### src/rtl/regfile_sb_if.sv
// Bus interface for regfile_sb: decode/writeback side (master) and register file (slave).
interface regfile_sb_if #(
    parameter int unsigned DATA_W = 16,
    parameter int unsigned ADDR_W = 4
) ();
    logic              clr_req;
    logic              init_done;
    logic              regwrite;
    logic [ADDR_W-1:0] wa;
    logic [DATA_W-1:0] wd;
    logic [ADDR_W-1:0] ra1;
    logic [ADDR_W-1:0] ra2;
    logic [DATA_W-1:0] rd1;
    logic [DATA_W-1:0] rd2;
    logic              rsv;
    logic [ADDR_W-1:0] rsv_addr;
    logic              busy1;
    logic              busy2;

    modport master (
        output clr_req, regwrite, wa, wd, ra1, ra2, rsv, rsv_addr,
        input  init_done, rd1, rd2, busy1, busy2
    );

    modport slave (
        input  clr_req, regwrite, wa, wd, ra1, ra2, rsv, rsv_addr,
        output init_done, rd1, rd2, busy1, busy2
    );
endinterface

### src/rtl/regfile_sb.sv
// regfile_sb: 2R/1W register file with registered write-first reads, a per-entry
// busy scoreboard and a sequential clear engine (INIT) that zeroes the array.
// Optional build macro REGFILE_SB_ZERO_R0_EN hardwires entry 0 to zero and
// makes it never busy.
module regfile_sb #(
    parameter int unsigned DATA_W = 16,
    parameter int unsigned ADDR_W = 4
) (
    input  logic         clk,
    input  logic         rst,
    regfile_sb_if.slave  bus
);
    localparam int unsigned DEPTH = 1 << ADDR_W;

    typedef enum logic {
        S_INIT = 1'b0,
        S_RUN  = 1'b1
    } state_t;

    state_t            state;
    logic [ADDR_W-1:0] cnt;
    logic [DATA_W-1:0] mem [DEPTH];
    logic [DEPTH-1:0]  busy;

    logic              run_c;
    logic              we_c;
    logic              rsv_c;
    logic [DEPTH-1:0]  busy_nxt_c;
    logic [DATA_W-1:0] rd1_c;
    logic [DATA_W-1:0] rd2_c;

    // Effective write/reserve qualifiers, post-update busy vector and bypassed read data.
    always_comb begin
        run_c = (state == S_RUN) && !bus.clr_req;
`ifdef REGFILE_SB_ZERO_R0_EN
        we_c  = run_c && bus.regwrite && (bus.wa != '0);
        rsv_c = run_c && bus.rsv && (bus.rsv_addr != '0);
`else
        we_c  = run_c && bus.regwrite;
        rsv_c = run_c && bus.rsv;
`endif
        busy_nxt_c = busy;
        if (we_c) begin
            busy_nxt_c[bus.wa] = 1'b0;
        end
        // A new reservation outranks a same-cycle release of the same entry.
        if (rsv_c) begin
            busy_nxt_c[bus.rsv_addr] = 1'b1;
        end
        rd1_c = (we_c && (bus.wa == bus.ra1)) ? bus.wd : mem[bus.ra1];
        rd2_c = (we_c && (bus.wa == bus.ra2)) ? bus.wd : mem[bus.ra2];
    end

    // Array storage: cleared entry by entry in INIT, written by the write port in RUN.
    always_ff @(posedge clk) begin
        if (!rst) begin
            if (state == S_INIT) begin
                mem[cnt] <= '0;
            end else if (we_c) begin
                mem[bus.wa] <= bus.wd;
            end
        end
    end

    // Clear-engine FSM, scoreboard and registered read outputs.
    always_ff @(posedge clk) begin
        if (rst) begin
            state         <= S_INIT;
            cnt           <= '0;
            busy          <= '0;
            bus.init_done <= 1'b0;
            bus.rd1       <= '0;
            bus.rd2       <= '0;
            bus.busy1     <= 1'b0;
            bus.busy2     <= 1'b0;
        end else begin
            case (state)
                S_INIT: begin
                    busy[cnt] <= 1'b0;
                    cnt       <= cnt + ADDR_W'(1);
                    bus.rd1   <= '0;
                    bus.rd2   <= '0;
                    bus.busy1 <= 1'b0;
                    bus.busy2 <= 1'b0;
                    if (cnt == ADDR_W'(DEPTH - 1)) begin
                        state         <= S_RUN;
                        bus.init_done <= 1'b1;
                    end
                end
                S_RUN: begin
                    busy      <= busy_nxt_c;
                    bus.rd1   <= rd1_c;
                    bus.rd2   <= rd2_c;
                    bus.busy1 <= busy_nxt_c[bus.ra1];
                    bus.busy2 <= busy_nxt_c[bus.ra2];
                    if (bus.clr_req) begin
                        state         <= S_INIT;
                        cnt           <= '0;
                        bus.init_done <= 1'b0;
                    end
                end
                default: begin
                    state <= S_INIT;
                    cnt   <= '0;
                end
            endcase
        end
    end
endmodule

### src/flat_wrapper.sv
// flat-port wrapper written by rule: the top's interface ports become plain ports
module regfile_sb_flat 
#(
    parameter int unsigned DATA_W = 16,
    parameter int unsigned ADDR_W = 4
)
  (clk, rst, bus_clr_req, bus_regwrite, bus_wa, bus_wd, bus_ra1, bus_ra2, bus_rsv, bus_rsv_addr, bus_init_done, bus_rd1, bus_rd2, bus_busy1, bus_busy2);
  regfile_sb_if #(.DATA_W(DATA_W), .ADDR_W(ADDR_W)) bus_i ();
  input  logic clk;
  input  logic rst;
  input wire logic [$bits(bus_i.clr_req)-1:0] bus_clr_req;
  input wire logic [$bits(bus_i.regwrite)-1:0] bus_regwrite;
  input wire logic [$bits(bus_i.wa)-1:0] bus_wa;
  input wire logic [$bits(bus_i.wd)-1:0] bus_wd;
  input wire logic [$bits(bus_i.ra1)-1:0] bus_ra1;
  input wire logic [$bits(bus_i.ra2)-1:0] bus_ra2;
  input wire logic [$bits(bus_i.rsv)-1:0] bus_rsv;
  input wire logic [$bits(bus_i.rsv_addr)-1:0] bus_rsv_addr;
  output wire logic [$bits(bus_i.init_done)-1:0] bus_init_done;
  output wire logic [$bits(bus_i.rd1)-1:0] bus_rd1;
  output wire logic [$bits(bus_i.rd2)-1:0] bus_rd2;
  output wire logic [$bits(bus_i.busy1)-1:0] bus_busy1;
  output wire logic [$bits(bus_i.busy2)-1:0] bus_busy2;
  assign bus_i.clr_req = bus_clr_req;
  assign bus_i.regwrite = bus_regwrite;
  assign bus_i.wa = bus_wa;
  assign bus_i.wd = bus_wd;
  assign bus_i.ra1 = bus_ra1;
  assign bus_i.ra2 = bus_ra2;
  assign bus_i.rsv = bus_rsv;
  assign bus_i.rsv_addr = bus_rsv_addr;
  assign bus_init_done = bus_i.init_done;
  assign bus_rd1 = bus_i.rd1;
  assign bus_rd2 = bus_i.rd2;
  assign bus_busy1 = bus_i.busy1;
  assign bus_busy2 = bus_i.busy2;
  regfile_sb #(.DATA_W(DATA_W), .ADDR_W(ADDR_W)) u_core (.clk(clk), .rst(rst), .bus(bus_i));
endmodule
### config.mk
export PLATFORM = ihp-sg13g2
export DESIGN_NAME = regfile_sb_flat
export DESIGN_NICKNAME = d
export VERILOG_FILES = /design/src/rtl/regfile_sb_if.sv /design/src/rtl/regfile_sb.sv /design/src/flat_wrapper.sv
export SDC_FILE = /design/constraint.sdc
export NUM_CORES = 1
export LEC_CHECK = 0
export BUFFER_PORTS_ARGS = -buffer_cell sg13g2_buf_2
export CAP_MARGIN = 20
export CORE_MARGIN = 35
export CORE_UTILIZATION = 45
export DETAILED_ROUTE_END_ITERATION = 10
export PLACE_DENSITY_LB_ADDON = 0.2
export SYNTH_ARGS = -nofsm -noshare
export SYNTH_HDL_FRONTEND = slang
export SYNTH_SLANG_ARGS = --single-unit
### constraint.sdc
create_clock -name clk -period 4.34 [get_ports clk]
set_input_delay 0.651 -clock clk [delete_from_list [all_inputs] [get_ports clk]]
set_output_delay 0.651 -clock clk [all_outputs]
set_load 0.02 [all_outputs]
==> summary.json, run 1 <==
{
  "floorplan.die_area": {"value": 112000, "unit": "um^2"},
  "synthFlopType": {"value": "dfrbpq_1"},
  "layout_worst_path_cycle_share": {"value": 0.599},
  "critical_path.max_stage_delay": {"value": 0.30, "unit": "ns"},
  "max-vdd-ir-drop": {"value": 2.83, "unit": "mV"},
  "timing_worst_setup_path_type": {"value": "in -> reg"},
  "achievable-frequency": {"value": 385, "unit": "MHz"},
  "worstPathArrival": {"value": 2.79, "unit": "ns"},
  "drv_fanout": {"value": 0},
  "dr_wl_metal4": {"value": 1290, "unit": "um"},
  "biggest_area_consumer_among_synthesized_cells": {"value": "dfrbpq_1"},
  "worstHoldPathCells": {"value": 2},
  "whs_endpoint": {"value": "u_core.bus.init_done$_SDFFE_PP0P_"},
  "worst_skew_pair_latency": {"value": 0.32, "unit": "ns"},
  "wirelength_metal2": {"value": 33000, "unit": "um"},
  "end_kind": {"value": "flip-flop"},
  "yosysUniqueCellTypes": {"value": 38},
  "clock_sink_count": {"value": 312},
  "clock_skew": {"value": 0.0115, "unit": "ns"},
  "synthTopCellsByArea": {"value": "dfrbpq_1 48%, mux4_1 19%, mux2_1 15%"},
  "yosysTopAreaCellShare": {"value": 0.482},
  "post-synth-top-count-cell": {"value": "dfrbpq_1"},
  "wl_metal3": {"value": 30200, "unit": "um"},
  "initial_core_util": {"value": 0.458},
  "hold_path.class": {"value": "reg -> reg"},
  "finish.net_count": {"value": 1695},
  "critical_path.most_common_cell": {"value": "buf_1"},
  "row_count": {"value": 69},
  "ff2ff_setup_slack": {"value": 1.86, "unit": "ns"},
  "power_frac_clock": {"value": 0.354},
  "cts_repair_resize_count": {"value": 0},
  "tns": {"value": 0, "unit": "ns"},
  "synth.top_cells.by_count": {"value": "312 x dfrbpq_1, 265 x mux2_1, 160 x mux4_1, 66 x nand2_1, 56 x o21ai_1"},
  "routed_via_density": {"value": 6.58},
  "first_pass_grt_wire_length": {"value": 94300, "unit": "um"},
  "cp_cell_sequence": {"value": "buf_2 -> nand3b_1 -> nor2_2 -> buf_1 -> buf_1 -> a21o_1 -> nand2b_1 -> buf_1 -> buf_1 -> mux2_1"},
  "synth.avg_cell_area": {"value": 25.7, "unit": "um^2"},
  "power.leakage": {"value": 2310, "unit": "nW"},
  "timing_hold_violations_final": {"value": 0},
  "layout.cells.non_filler": {"value": 1657},
  "outcome": {"value": "complete, no violations"},
  "grt_pass1_vias": {"value": 11700},
  "power_frac_seq": {"value": 0.593},
  "antenna_found_initial": {"value": 0},
  "final_antenna_net_count": {"value": 0},
  "net-switching-power": {"value": 0.995, "unit": "mW"},
  "fill_cells": {"value": 3678},
  "pin_count_of_the_biggest_net_entering_global_routing": {"value": 9},
  "worstSetupStartpoint": {"value": "bus_clr_req"},
  "internal-power": {"value": 5.58, "unit": "mW"},
  "tritoncts_clock_tree": {"value": "done"},
  "seq_area_frac_synth": {"value": 0.482},
  "hold_ws": {"value": 0.319, "unit": "ns"},
  "num_vias": {"value": 10900},
  "dpl.cell_count": {"value": 1608},
  "share_of_power_burned_in_combinational_logic": {"value": 0.053},
  "routed_wl": {"value": 64500, "unit": "um"},
  "final_weighted_congestion_in_routability_driven_placement": {"value": 0.497},
  "finish.instance_area": {"value": 35400, "unit": "um^2"},
  "slew_viol_final": {"value": 0},
  "critPathSlowestCell": {"value": "buf_1"},
  "dpl_cell_area": {"value": 33400, "unit": "um^2"},
  "taps": {"value": 0},
  "register_to_register_path_depth": {"value": 9},
  "tightest_slew": {"value": 0.506, "unit": "ns"},
  "flops_latches_synth": {"value": 312},
  "rsz_0062_raised_after_global_routing": {"value": "false"},
  "holdBufCountCts": {"value": 0},
  "worst_slew_slack_as_a_fraction_of_its_limit": {"value": 0.798},
  "worst_r2r_startpoint": {"value": "u_core.state$_SDFF_PP0_"},
  "syn-instance-count": {"value": 1232},
  "post_drt_wl_per_cell": {"value": 38.9, "unit": "um"},
  "post_cts_repair_timing_setup_buffer_count": {"value": 0},
  "place_hpwl": {"value": 48900, "unit": "um"},
  "route.detailed.drc": {"value": 0},
  "cap_viol_max_count": {"value": 0},
  "detail_route.first_pass.iterations": {"value": 5},
  "pwr_density": {"value": 186, "unit": "nW/um^2"},
  "utilization": {"value": 0.512},
  "overflow": {"value": 0},
  "cts_inserted_buffers": {"value": 48},
  "dieWidth": {"value": 335, "unit": "um"},
  "top_level_ports": {"value": 72},
  "io_buffer_count": {"value": 71},
  "area_growth": {"value": 11.7, "unit": "%"},
  "gr-usage-all-layers": {"value": 0.0733},
  "cts_root_buffer": {"value": "buf_8"},
  "core_area": {"value": 69100, "unit": "um^2"},
  "first_iter_violations": {"value": 454},
  "cts_max_level": {"value": 3},
  "antenna-diode-count": {"value": 0},
  "crit_path_start_kind": {"value": "primary input"},
  "floorplan.die.height": {"value": 335, "unit": "um"},
  "clk_path_buf_depth": {"value": 3},
  "critical_path_peak_fanout": {"value": 8},
  "path_clk_slew": {"value": 0.03, "unit": "ns"},
  "period_needed": {"value": 2.60, "unit": "ns"},
  "final_layout_size_suffix_gt1_frac": {"value": 0.0845},
  "yosysWarnings": {"value": 1},
  "mappedNetlistArea": {"value": 31700, "unit": "um^2"},
  "netSwitchingFraction": {"value": 0.151},
  "timing.rr.end": {"value": "u_core.mem[11][6]$_DFFE_PP_"},
  "finalSetupViolCount": {"value": 0},
  "worst_hold_startpoint": {"value": "u_core.bus.init_done$_SDFFE_PP0P_"},
  "cp_data_required_time": {"value": 4.53, "unit": "ns"}
}
## critical path, delay by kind of cell
family	cells	cell delay (ns)
AOI/OAI and AO/OA	1	0.19
buffers and inverters	5	1.08
muxes	1	0.16
and+or+nand+nor	3	0.70
## state kept, by name, summed over array words and instances, names as in the netlist
register / cells
u_core.cnt: 4
u_core.bus.busy1: 1
u_core.bus.init_done: 1
u_core.state: 1
u_core.bus.rd2: 16
u_core.mem: 256
u_core.bus.rd1: 16
u_core.busy: 16
u_core.bus.busy2: 1
## per-stage QoR
stage	power (mW)	setup WS [ns]
after floorplan	4.23	2.41
after global placement	4.28	1.46
after detailed placement	4.28	1.38
after CTS	6.59	1.71
after global routing	6.71	1.54
final	6.58	1.74
## layout make-up
class                   count  area, um^2  area share
inverters                   9        49.0     0.00138
flip-flops and latches    312       15300       0.432
repair buffers            222        1740      0.0492
clock buffers              49        2030      0.0572
multi-input cells         753       14000       0.396
tie cells                 312        2260      0.0640
## layer usage
layer	GRT usage	part of all wire
Metal2	0.172	0.51
Metal3	0.124	0.47
Metal4	0.00101	0.020
Metal5	0	0.00079
## kinds of logic after synthesis
logic type,count (synthesis),synth area share
multiplexers,426,0.345
flip-flops,312,0.482
AND/OR/NAND/NOR,200,0.0559
buffers and inverters,166,0.0744
AO/OA/AOI/OAI,119,0.0386
XOR/XNOR,8,0.00366
other,1,0.000229
## power by group through the flow
stage               clock (mW)  sequential [mW]  combinational, mW
finish                    2.33             3.90              0.350
global route              2.44             3.90              0.369
CTS                       2.34             3.90              0.345
detailed placement           0             3.93              0.345
global placement             0             3.93              0.345
floorplan                    0             3.93              0.303
## worst max path at each step
stage | depth (start not counted) | to | slack [ns]
final | 10 | u_core.mem[11][6]$_DFFE_PP_ | 1.74
after global routing | 10 | u_core.mem[9][6]$_DFFE_PP_ | 1.54
after CTS | 10 | u_core.mem[9][10]$_DFFE_PP_ | 1.71
after detailed placement | 10 | u_core.mem[9][10]$_DFFE_PP_ | 1.38
after global placement | 10 | u_core.mem[11][6]$_DFFE_PP_ | 1.46
after floorplan | 12 | u_core.mem[8][10]$_DFFE_PP_ | 2.41
## layout by cell type (no fill, tap or decap), types with 8 or more instances in the layout
| cell type | count |
|---|---|
| nor2_1 | 28 |
| dfrbpq_1 | 312 |
| a21oi_1 | 24 |
| inv_1 | 9 |
| a221oi_1 | 16 |
| nor2_2 | 10 |
| a22oi_1 | 17 |
| o21ai_1 | 56 |
| or2_1 | 11 |
| nand3_1 | 8 |
| buf_1 | 150 |
| nand2b_1 | 12 |
| nand4_1 | 10 |
| nand2_1 | 66 |
| buf_16 | 40 |
| buf_8 | 9 |
| tiehi | 312 |
| mux2_1 | 265 |
| and2_1 | 20 |
| mux4_1 | 160 |
| buf_2 | 72 |
(Power assumes the default switching activity.)
==> run 2: changes to the inputs <==
--- a/config.mk
+++ b/config.mk
@@ -5,6 +5,7 @@
 export SDC_FILE = /design/constraint.sdc
 export NUM_CORES = 1
 export LEC_CHECK = 0
+export ABC_AREA = 1
 export BUFFER_PORTS_ARGS = -buffer_cell sg13g2_buf_2
 export CAP_MARGIN = 20
 export CORE_MARGIN = 35
==> constraint.sdc (replaced) <==
create_clock -name clk -period 2.3 [get_ports clk]
set_input_delay 0.345 -clock clk [delete_from_list [all_inputs] [get_ports clk]]
set_output_delay 0.345 -clock clk [all_outputs]
set_load 0.02 [all_outputs]
==> summary.json, run 2 <==
{
  "route.detailed.drc": {"value": 0, "change": "unchanged"},
  "biggest_area_consumer_among_synthesized_cells": {"value": "dfrbpq_1", "change": "unchanged"},
  "rsz_0062_raised_after_global_routing": {"value": "false", "change": "unchanged"},
  "max-vdd-ir-drop": {"value": 8.71, "unit": "mV", "change": "was 2.83 mV"},
  "grt_pass1_vias": {"value": 17200, "change": "was 11700"},
  "power_frac_seq": {"value": 0.587, "change": "was 0.593"},
  "crit_path_start_kind": {"value": "flip-flop", "change": "was primary input"},
  "end_kind": {"value": "flip-flop", "change": "unchanged"},
  "layout_worst_path_cycle_share": {"value": 0.869},
  "layout.cells.non_filler": {"value": 2879, "change": "was 1657"},
  "hold_path.class": {"value": "in -> reg", "change": "was reg -> reg"},
  "first_pass_grt_wire_length": {"value": 125000, "unit": "um", "change": "was 94300 um"},
  "post-synth-top-count-cell": {"value": "o21ai_1", "change": "was dfrbpq_1"},
  "place_hpwl": {"value": 66900, "unit": "um", "change": "was 48900 um"},
  "routed_wl": {"value": 84600, "unit": "um", "change": "was 64500 um"},
  "area_growth": {"value": 10.9, "unit": "%", "change": "was 11.7%"},
  "tns": {"value": 0, "unit": "ns", "change": "unchanged"},
  "finalSetupViolCount": {"value": 0, "change": "unchanged"},
  "tightest_slew": {"value": 0.399, "unit": "ns", "change": "was 0.506 ns"},
  "drv_fanout": {"value": 0, "change": "unchanged"},
  "synthTopCellsByArea": {"value": "dfrbpq_1 45%, o21ai_1 14%, nand2_1 10%", "change": "was dfrbpq_1 48%, mux4_1 19%, mux2_1 15%"},
  "power_frac_clock": {"value": 0.354, "change": "about the same"},
  "floorplan.die.height": {"value": 346, "unit": "um", "change": "was 335 um"},
  "timing.rr.end": {"value": "u_core.mem[15][8]$_DFFE_PP_", "change": "was u_core.mem[11][6]$_DFFE_PP_"},
  "final_weighted_congestion_in_routability_driven_placement": {"value": 0.538, "change": "was 0.497"},
  "floorplan.die_area": {"value": 120000, "unit": "um^2", "change": "was 112000 um^2"},
  "net-switching-power": {"value": 2.16, "unit": "mW", "change": "was 0.995 mW"},
  "worstHoldPathCells": {"value": 2, "change": "unchanged"},
  "cap_viol_max_count": {"value": 0, "change": "unchanged"},
  "num_vias": {"value": 17800, "change": "was 10900"},
  "fill_cells": {"value": 4449, "change": "was 3678"},
  "path_clk_slew": {"value": 0.03, "unit": "ns", "change": "about the same"},
  "whs_endpoint": {"value": "u_core.state$_SDFF_PP0_", "change": "was u_core.bus.init_done$_SDFFE_PP0P_"},
  "critPathSlowestCell": {"value": "nand2_1", "change": "was buf_1"},
  "final_antenna_net_count": {"value": 0, "change": "unchanged"},
  "synthFlopType": {"value": "dfrbpq_1", "change": "unchanged"},
  "first_iter_violations": {"value": 1189, "change": "was 454"},
  "setup_ws": {"value": 0.300, "unit": "ns", "change": "was 1.74 ns"},
  "layout_common_cells": {"value": "527 x o21ai_1, 477 x nand2_1, 312 x dfrbpq_1, 312 x tiehi, 285 x a21oi_1", "change": "was 312 x dfrbpq_1, 312 x tiehi, 265 x mux2_1"},
  "clock_sink_count": {"value": 312, "change": "unchanged"},
  "post_cts_repair_timing_setup_buffer_count": {"value": 0, "change": "unchanged"},
  "antenna-diode-count": {"value": 0, "change": "unchanged"},
  "top_register": {"value": "u_core.mem", "change": "unchanged"},
  "tritoncts_clock_tree": {"value": "done", "change": "unchanged"},
  "cts_repair_resize_count": {"value": 0, "change": "unchanged"},
  "worst_slew_slack_as_a_fraction_of_its_limit": {"value": 0.841, "change": "was 0.798"},
  "outcome": {"value": "complete, no violations", "change": "unchanged"},
  "clk_path_buf_depth": {"value": 3, "change": "unchanged"},
  "row_count": {"value": 72, "change": "was 69"},
  "antenna_found_initial": {"value": 0, "change": "unchanged"},
  "worst_hold_startpoint": {"value": "rst", "change": "was u_core.bus.init_done$_SDFFE_PP0P_"},
  "top_level_ports": {"value": 72, "change": "unchanged"},
  "achievable-frequency": {"value": 500, "unit": "MHz"},
  "overflow": {"value": 0, "change": "unchanged"},
  "mostFrequentLayoutCell": {"value": "o21ai_1"},
  "finish.net_count": {"value": 2917, "change": "was 1695"},
  "register_to_register_path_depth": {"value": 9, "change": "unchanged"},
  "timing_hold_violations_final": {"value": 0, "change": "unchanged"},
  "yosysWarnings": {"value": 1, "change": "unchanged"},
  "worstPathArrival": {"value": 2.19, "unit": "ns", "change": "was 2.79 ns"},
  "internal-power": {"value": 10.4, "unit": "mW", "change": "was 5.58 mW"},
  "cts_inserted_buffers": {"value": 48, "change": "unchanged"},
  "clock_skew": {"value": 0.0160, "unit": "ns", "change": "was 0.0115 ns"},
  "io_buffer_count": {"value": 71, "change": "unchanged"},
  "pre_cts_slack": {"value": 0.202, "unit": "ns", "change": "was 1.38 ns"},
  "worst_skew_pair_latency": {"value": 0.33, "unit": "ns", "change": "was 0.32 ns"},
  "syn-instance-count": {"value": 2369, "change": "was 1232"},
  "detail_route.first_pass.iterations": {"value": 6, "change": "was 5"},
  "timing_worst_setup_path_type": {"value": "reg -> reg", "change": "was in -> reg"},
  "cts_max_level": {"value": 3, "change": "unchanged"},
  "wl_metal3": {"value": 42300, "unit": "um", "change": "was 30200 um"},
  "holdBufCountCts": {"value": 0, "change": "unchanged"},
  "post_drt_wl_per_cell": {"value": 29.4, "unit": "um", "change": "was 38.9 um"},
  "initial_core_util": {"value": 0.457, "change": "was 0.458"},
  "seq_area_frac_synth": {"value": 0.446, "change": "was 0.482"},
  "critical_path_peak_fanout": {"value": 8, "change": "unchanged"},
  "synth.top_cells.by_count": {"value": "527 x o21ai_1, 477 x nand2_1, 312 x dfrbpq_1, 285 x a21oi_1, 166 x inv_1", "change": "was 312 x dfrbpq_1, 265 x mux2_1, 160 x mux4_1, 66 x nand2_1, 56 x o21ai_1"},
  "wirelength_metal2": {"value": 37800, "unit": "um", "change": "was 33000 um"},
  "final_layout_size_suffix_gt1_frac": {"value": 0.0736, "change": "was 0.0845"},
  "yosysTopAreaCellShare": {"value": 0.446, "change": "was 0.482"},
  "critical_path.max_stage_delay": {"value": 0.34, "unit": "ns", "change": "was 0.30 ns"},
  "power.leakage": {"value": 2470, "unit": "nW", "change": "was 2310 nW"},
  "netSwitchingFraction": {"value": 0.173, "change": "was 0.151"},
  "core_area": {"value": 75000, "unit": "um^2", "change": "was 69100 um^2"},
  "slew_viol_final": {"value": 0, "change": "unchanged"},
  "taps": {"value": 0, "change": "unchanged"},
  "timing.critical_path.buf_inv": {"value": 2, "change": "was 5"},
  "fin_total_pwr": {"value": 12.5, "unit": "mW", "change": "was 6.58 mW"},
  "dr_wl_metal4": {"value": 4230, "unit": "um", "change": "was 1290 um"},
  "cp_data_required_time": {"value": 2.49, "unit": "ns", "change": "was 4.53 ns"},
  "cts_root_buffer": {"value": "buf_8", "change": "unchanged"},
  "largest_reg_flops": {"value": 256, "change": "unchanged"},
  "share_of_power_burned_in_combinational_logic": {"value": 0.059, "change": "was 0.053"},
  "yosysUniqueCellTypes": {"value": 32, "change": "was 38"},
  "gr-usage-all-layers": {"value": 0.0892, "change": "was 0.0733"},
  "worst_r2r_startpoint": {"value": "u_core.state$_SDFF_PP0_", "change": "unchanged"},
  "synth.avg_cell_area": {"value": 14.5, "unit": "um^2", "change": "was 25.7 um^2"},
  "routed_via_density": {"value": 6.18, "change": "was 6.58"},
  "flops_latches_synth": {"value": 312, "change": "unchanged"},
  "dpl.cell_count": {"value": 2830, "change": "was 1608"},
  "pwr_density": {"value": 330, "unit": "nW/um^2", "change": "was 186 nW/um^2"},
  "ff2ff_setup_slack": {"value": 0.30, "unit": "ns", "change": "was 1.86 ns"},
  "period_needed": {"value": 2.00, "unit": "ns"},
  "pin_count_of_the_biggest_net_entering_global_routing": {"value": 9, "change": "unchanged"},
  "dieWidth": {"value": 346, "unit": "um", "change": "was 335 um"},
  "cp_cell_sequence": {"value": "nand3_1 -> buf_1 -> nor2b_1 -> a22oi_1 -> a21o_1 -> nor2_2 -> nand2_1 -> buf_2 -> o21ai_1", "change": "was buf_2 -> nand3b_1 -> nor2_2 -> buf_1 -> buf_1 -> a21o_1 -> nand2b_1 -> buf_1 -> buf_1 -> mux2_1"},
  "top_family_by_delay_on_critical_path": {"value": "simple AND/OR/NAND/NOR gates", "change": "was buffers and inverters"},
  "mappedNetlistArea": {"value": 34300, "unit": "um^2", "change": "was 31700 um^2"}
}
## run 2: worst max path at each step
stage	start	endpoint	slack, ns	cells after the start
finish	u_core.state$_SDFF_PP0_	u_core.mem[15][8]$_DFFE_PP_	0.30	9
floorplan	bus_clr_req	u_core.mem[4][0]$_DFFE_PP_	0.80	13
global route	u_core.state$_SDFF_PP0_	u_core.mem[15][6]$_DFFE_PP_	0.22	10
CTS	u_core.state$_SDFF_PP0_	u_core.mem[15][0]$_DFFE_PP_	0.36	9
detailed placement	bus_clr_req	u_core.mem[15][6]$_DFFE_PP_	0.20	12
global placement	bus_clr_req	u_core.mem[15][0]$_DFFE_PP_	0.20	11
## run 2: stage by stage
stage / hold slack (ns) / utilization / area (um^2)
CTS: 0.163 / 0.507 / 38000
global route: 0.164 / 0.507 / 38000
detailed placement: 0.282 / 0.479 / 36000
global placement: 0.278 / 0.479 / 36000
finish: 0.197 / 0.507 / 38000
floorplan: 0.266 / - / 36500
## run 2: power groups by stage
stage	clock network [mW]	logic, mW	registers (mW)
2_1_floorplan	0	0.507	7.42
3_3_place_gp	0	0.704	7.42
3_5_place_dp	0	0.715	7.42
4_1_cts	4.44	0.718	7.36
5_1_grt	4.63	0.812	7.36
6_report	4.43	0.739	7.36
## run 2: per-layer routing
layer / part of all wire / up-vias / GRT usage
Metal1: - / 8862 / -
Metal2: 0.45 / 8228 / 0.194
Metal5: 0.0031 / - / 0
Metal4: 0.050 / 28 / 0.00176
Metal3: 0.50 / 667 / 0.163
## run 2: cells by family (layout without fill, tap and decap cells)
family / after synthesis / after routing / share of synthesized area
AOI/OAI and AO/OA: 856 / 856 / 0.229
and+or+nand+nor: 773 / 773 / 0.179
buffers and inverters: 414 / 613 / 0.139
DFF: 312 / 312 / 0.446
muxes: 7 / 7 / 0.00371
xor gates and xnor gates: 6 / 6 / 0.00254
other: 1 / 312 / 0.000212
## run 2: final cells by class
cell class / count / area, um^2 / share of cell area
flip-flops and latches: 312 / 15300 / 0.402
multi-input cells: 1642 / 14200 / 0.374
repair buffers: 390 / 3250 / 0.0855
tie cells: 312 / 2260 / 0.0596
clock buffers: 49 / 2030 / 0.0534
inverters: 174 / 969 / 0.0255
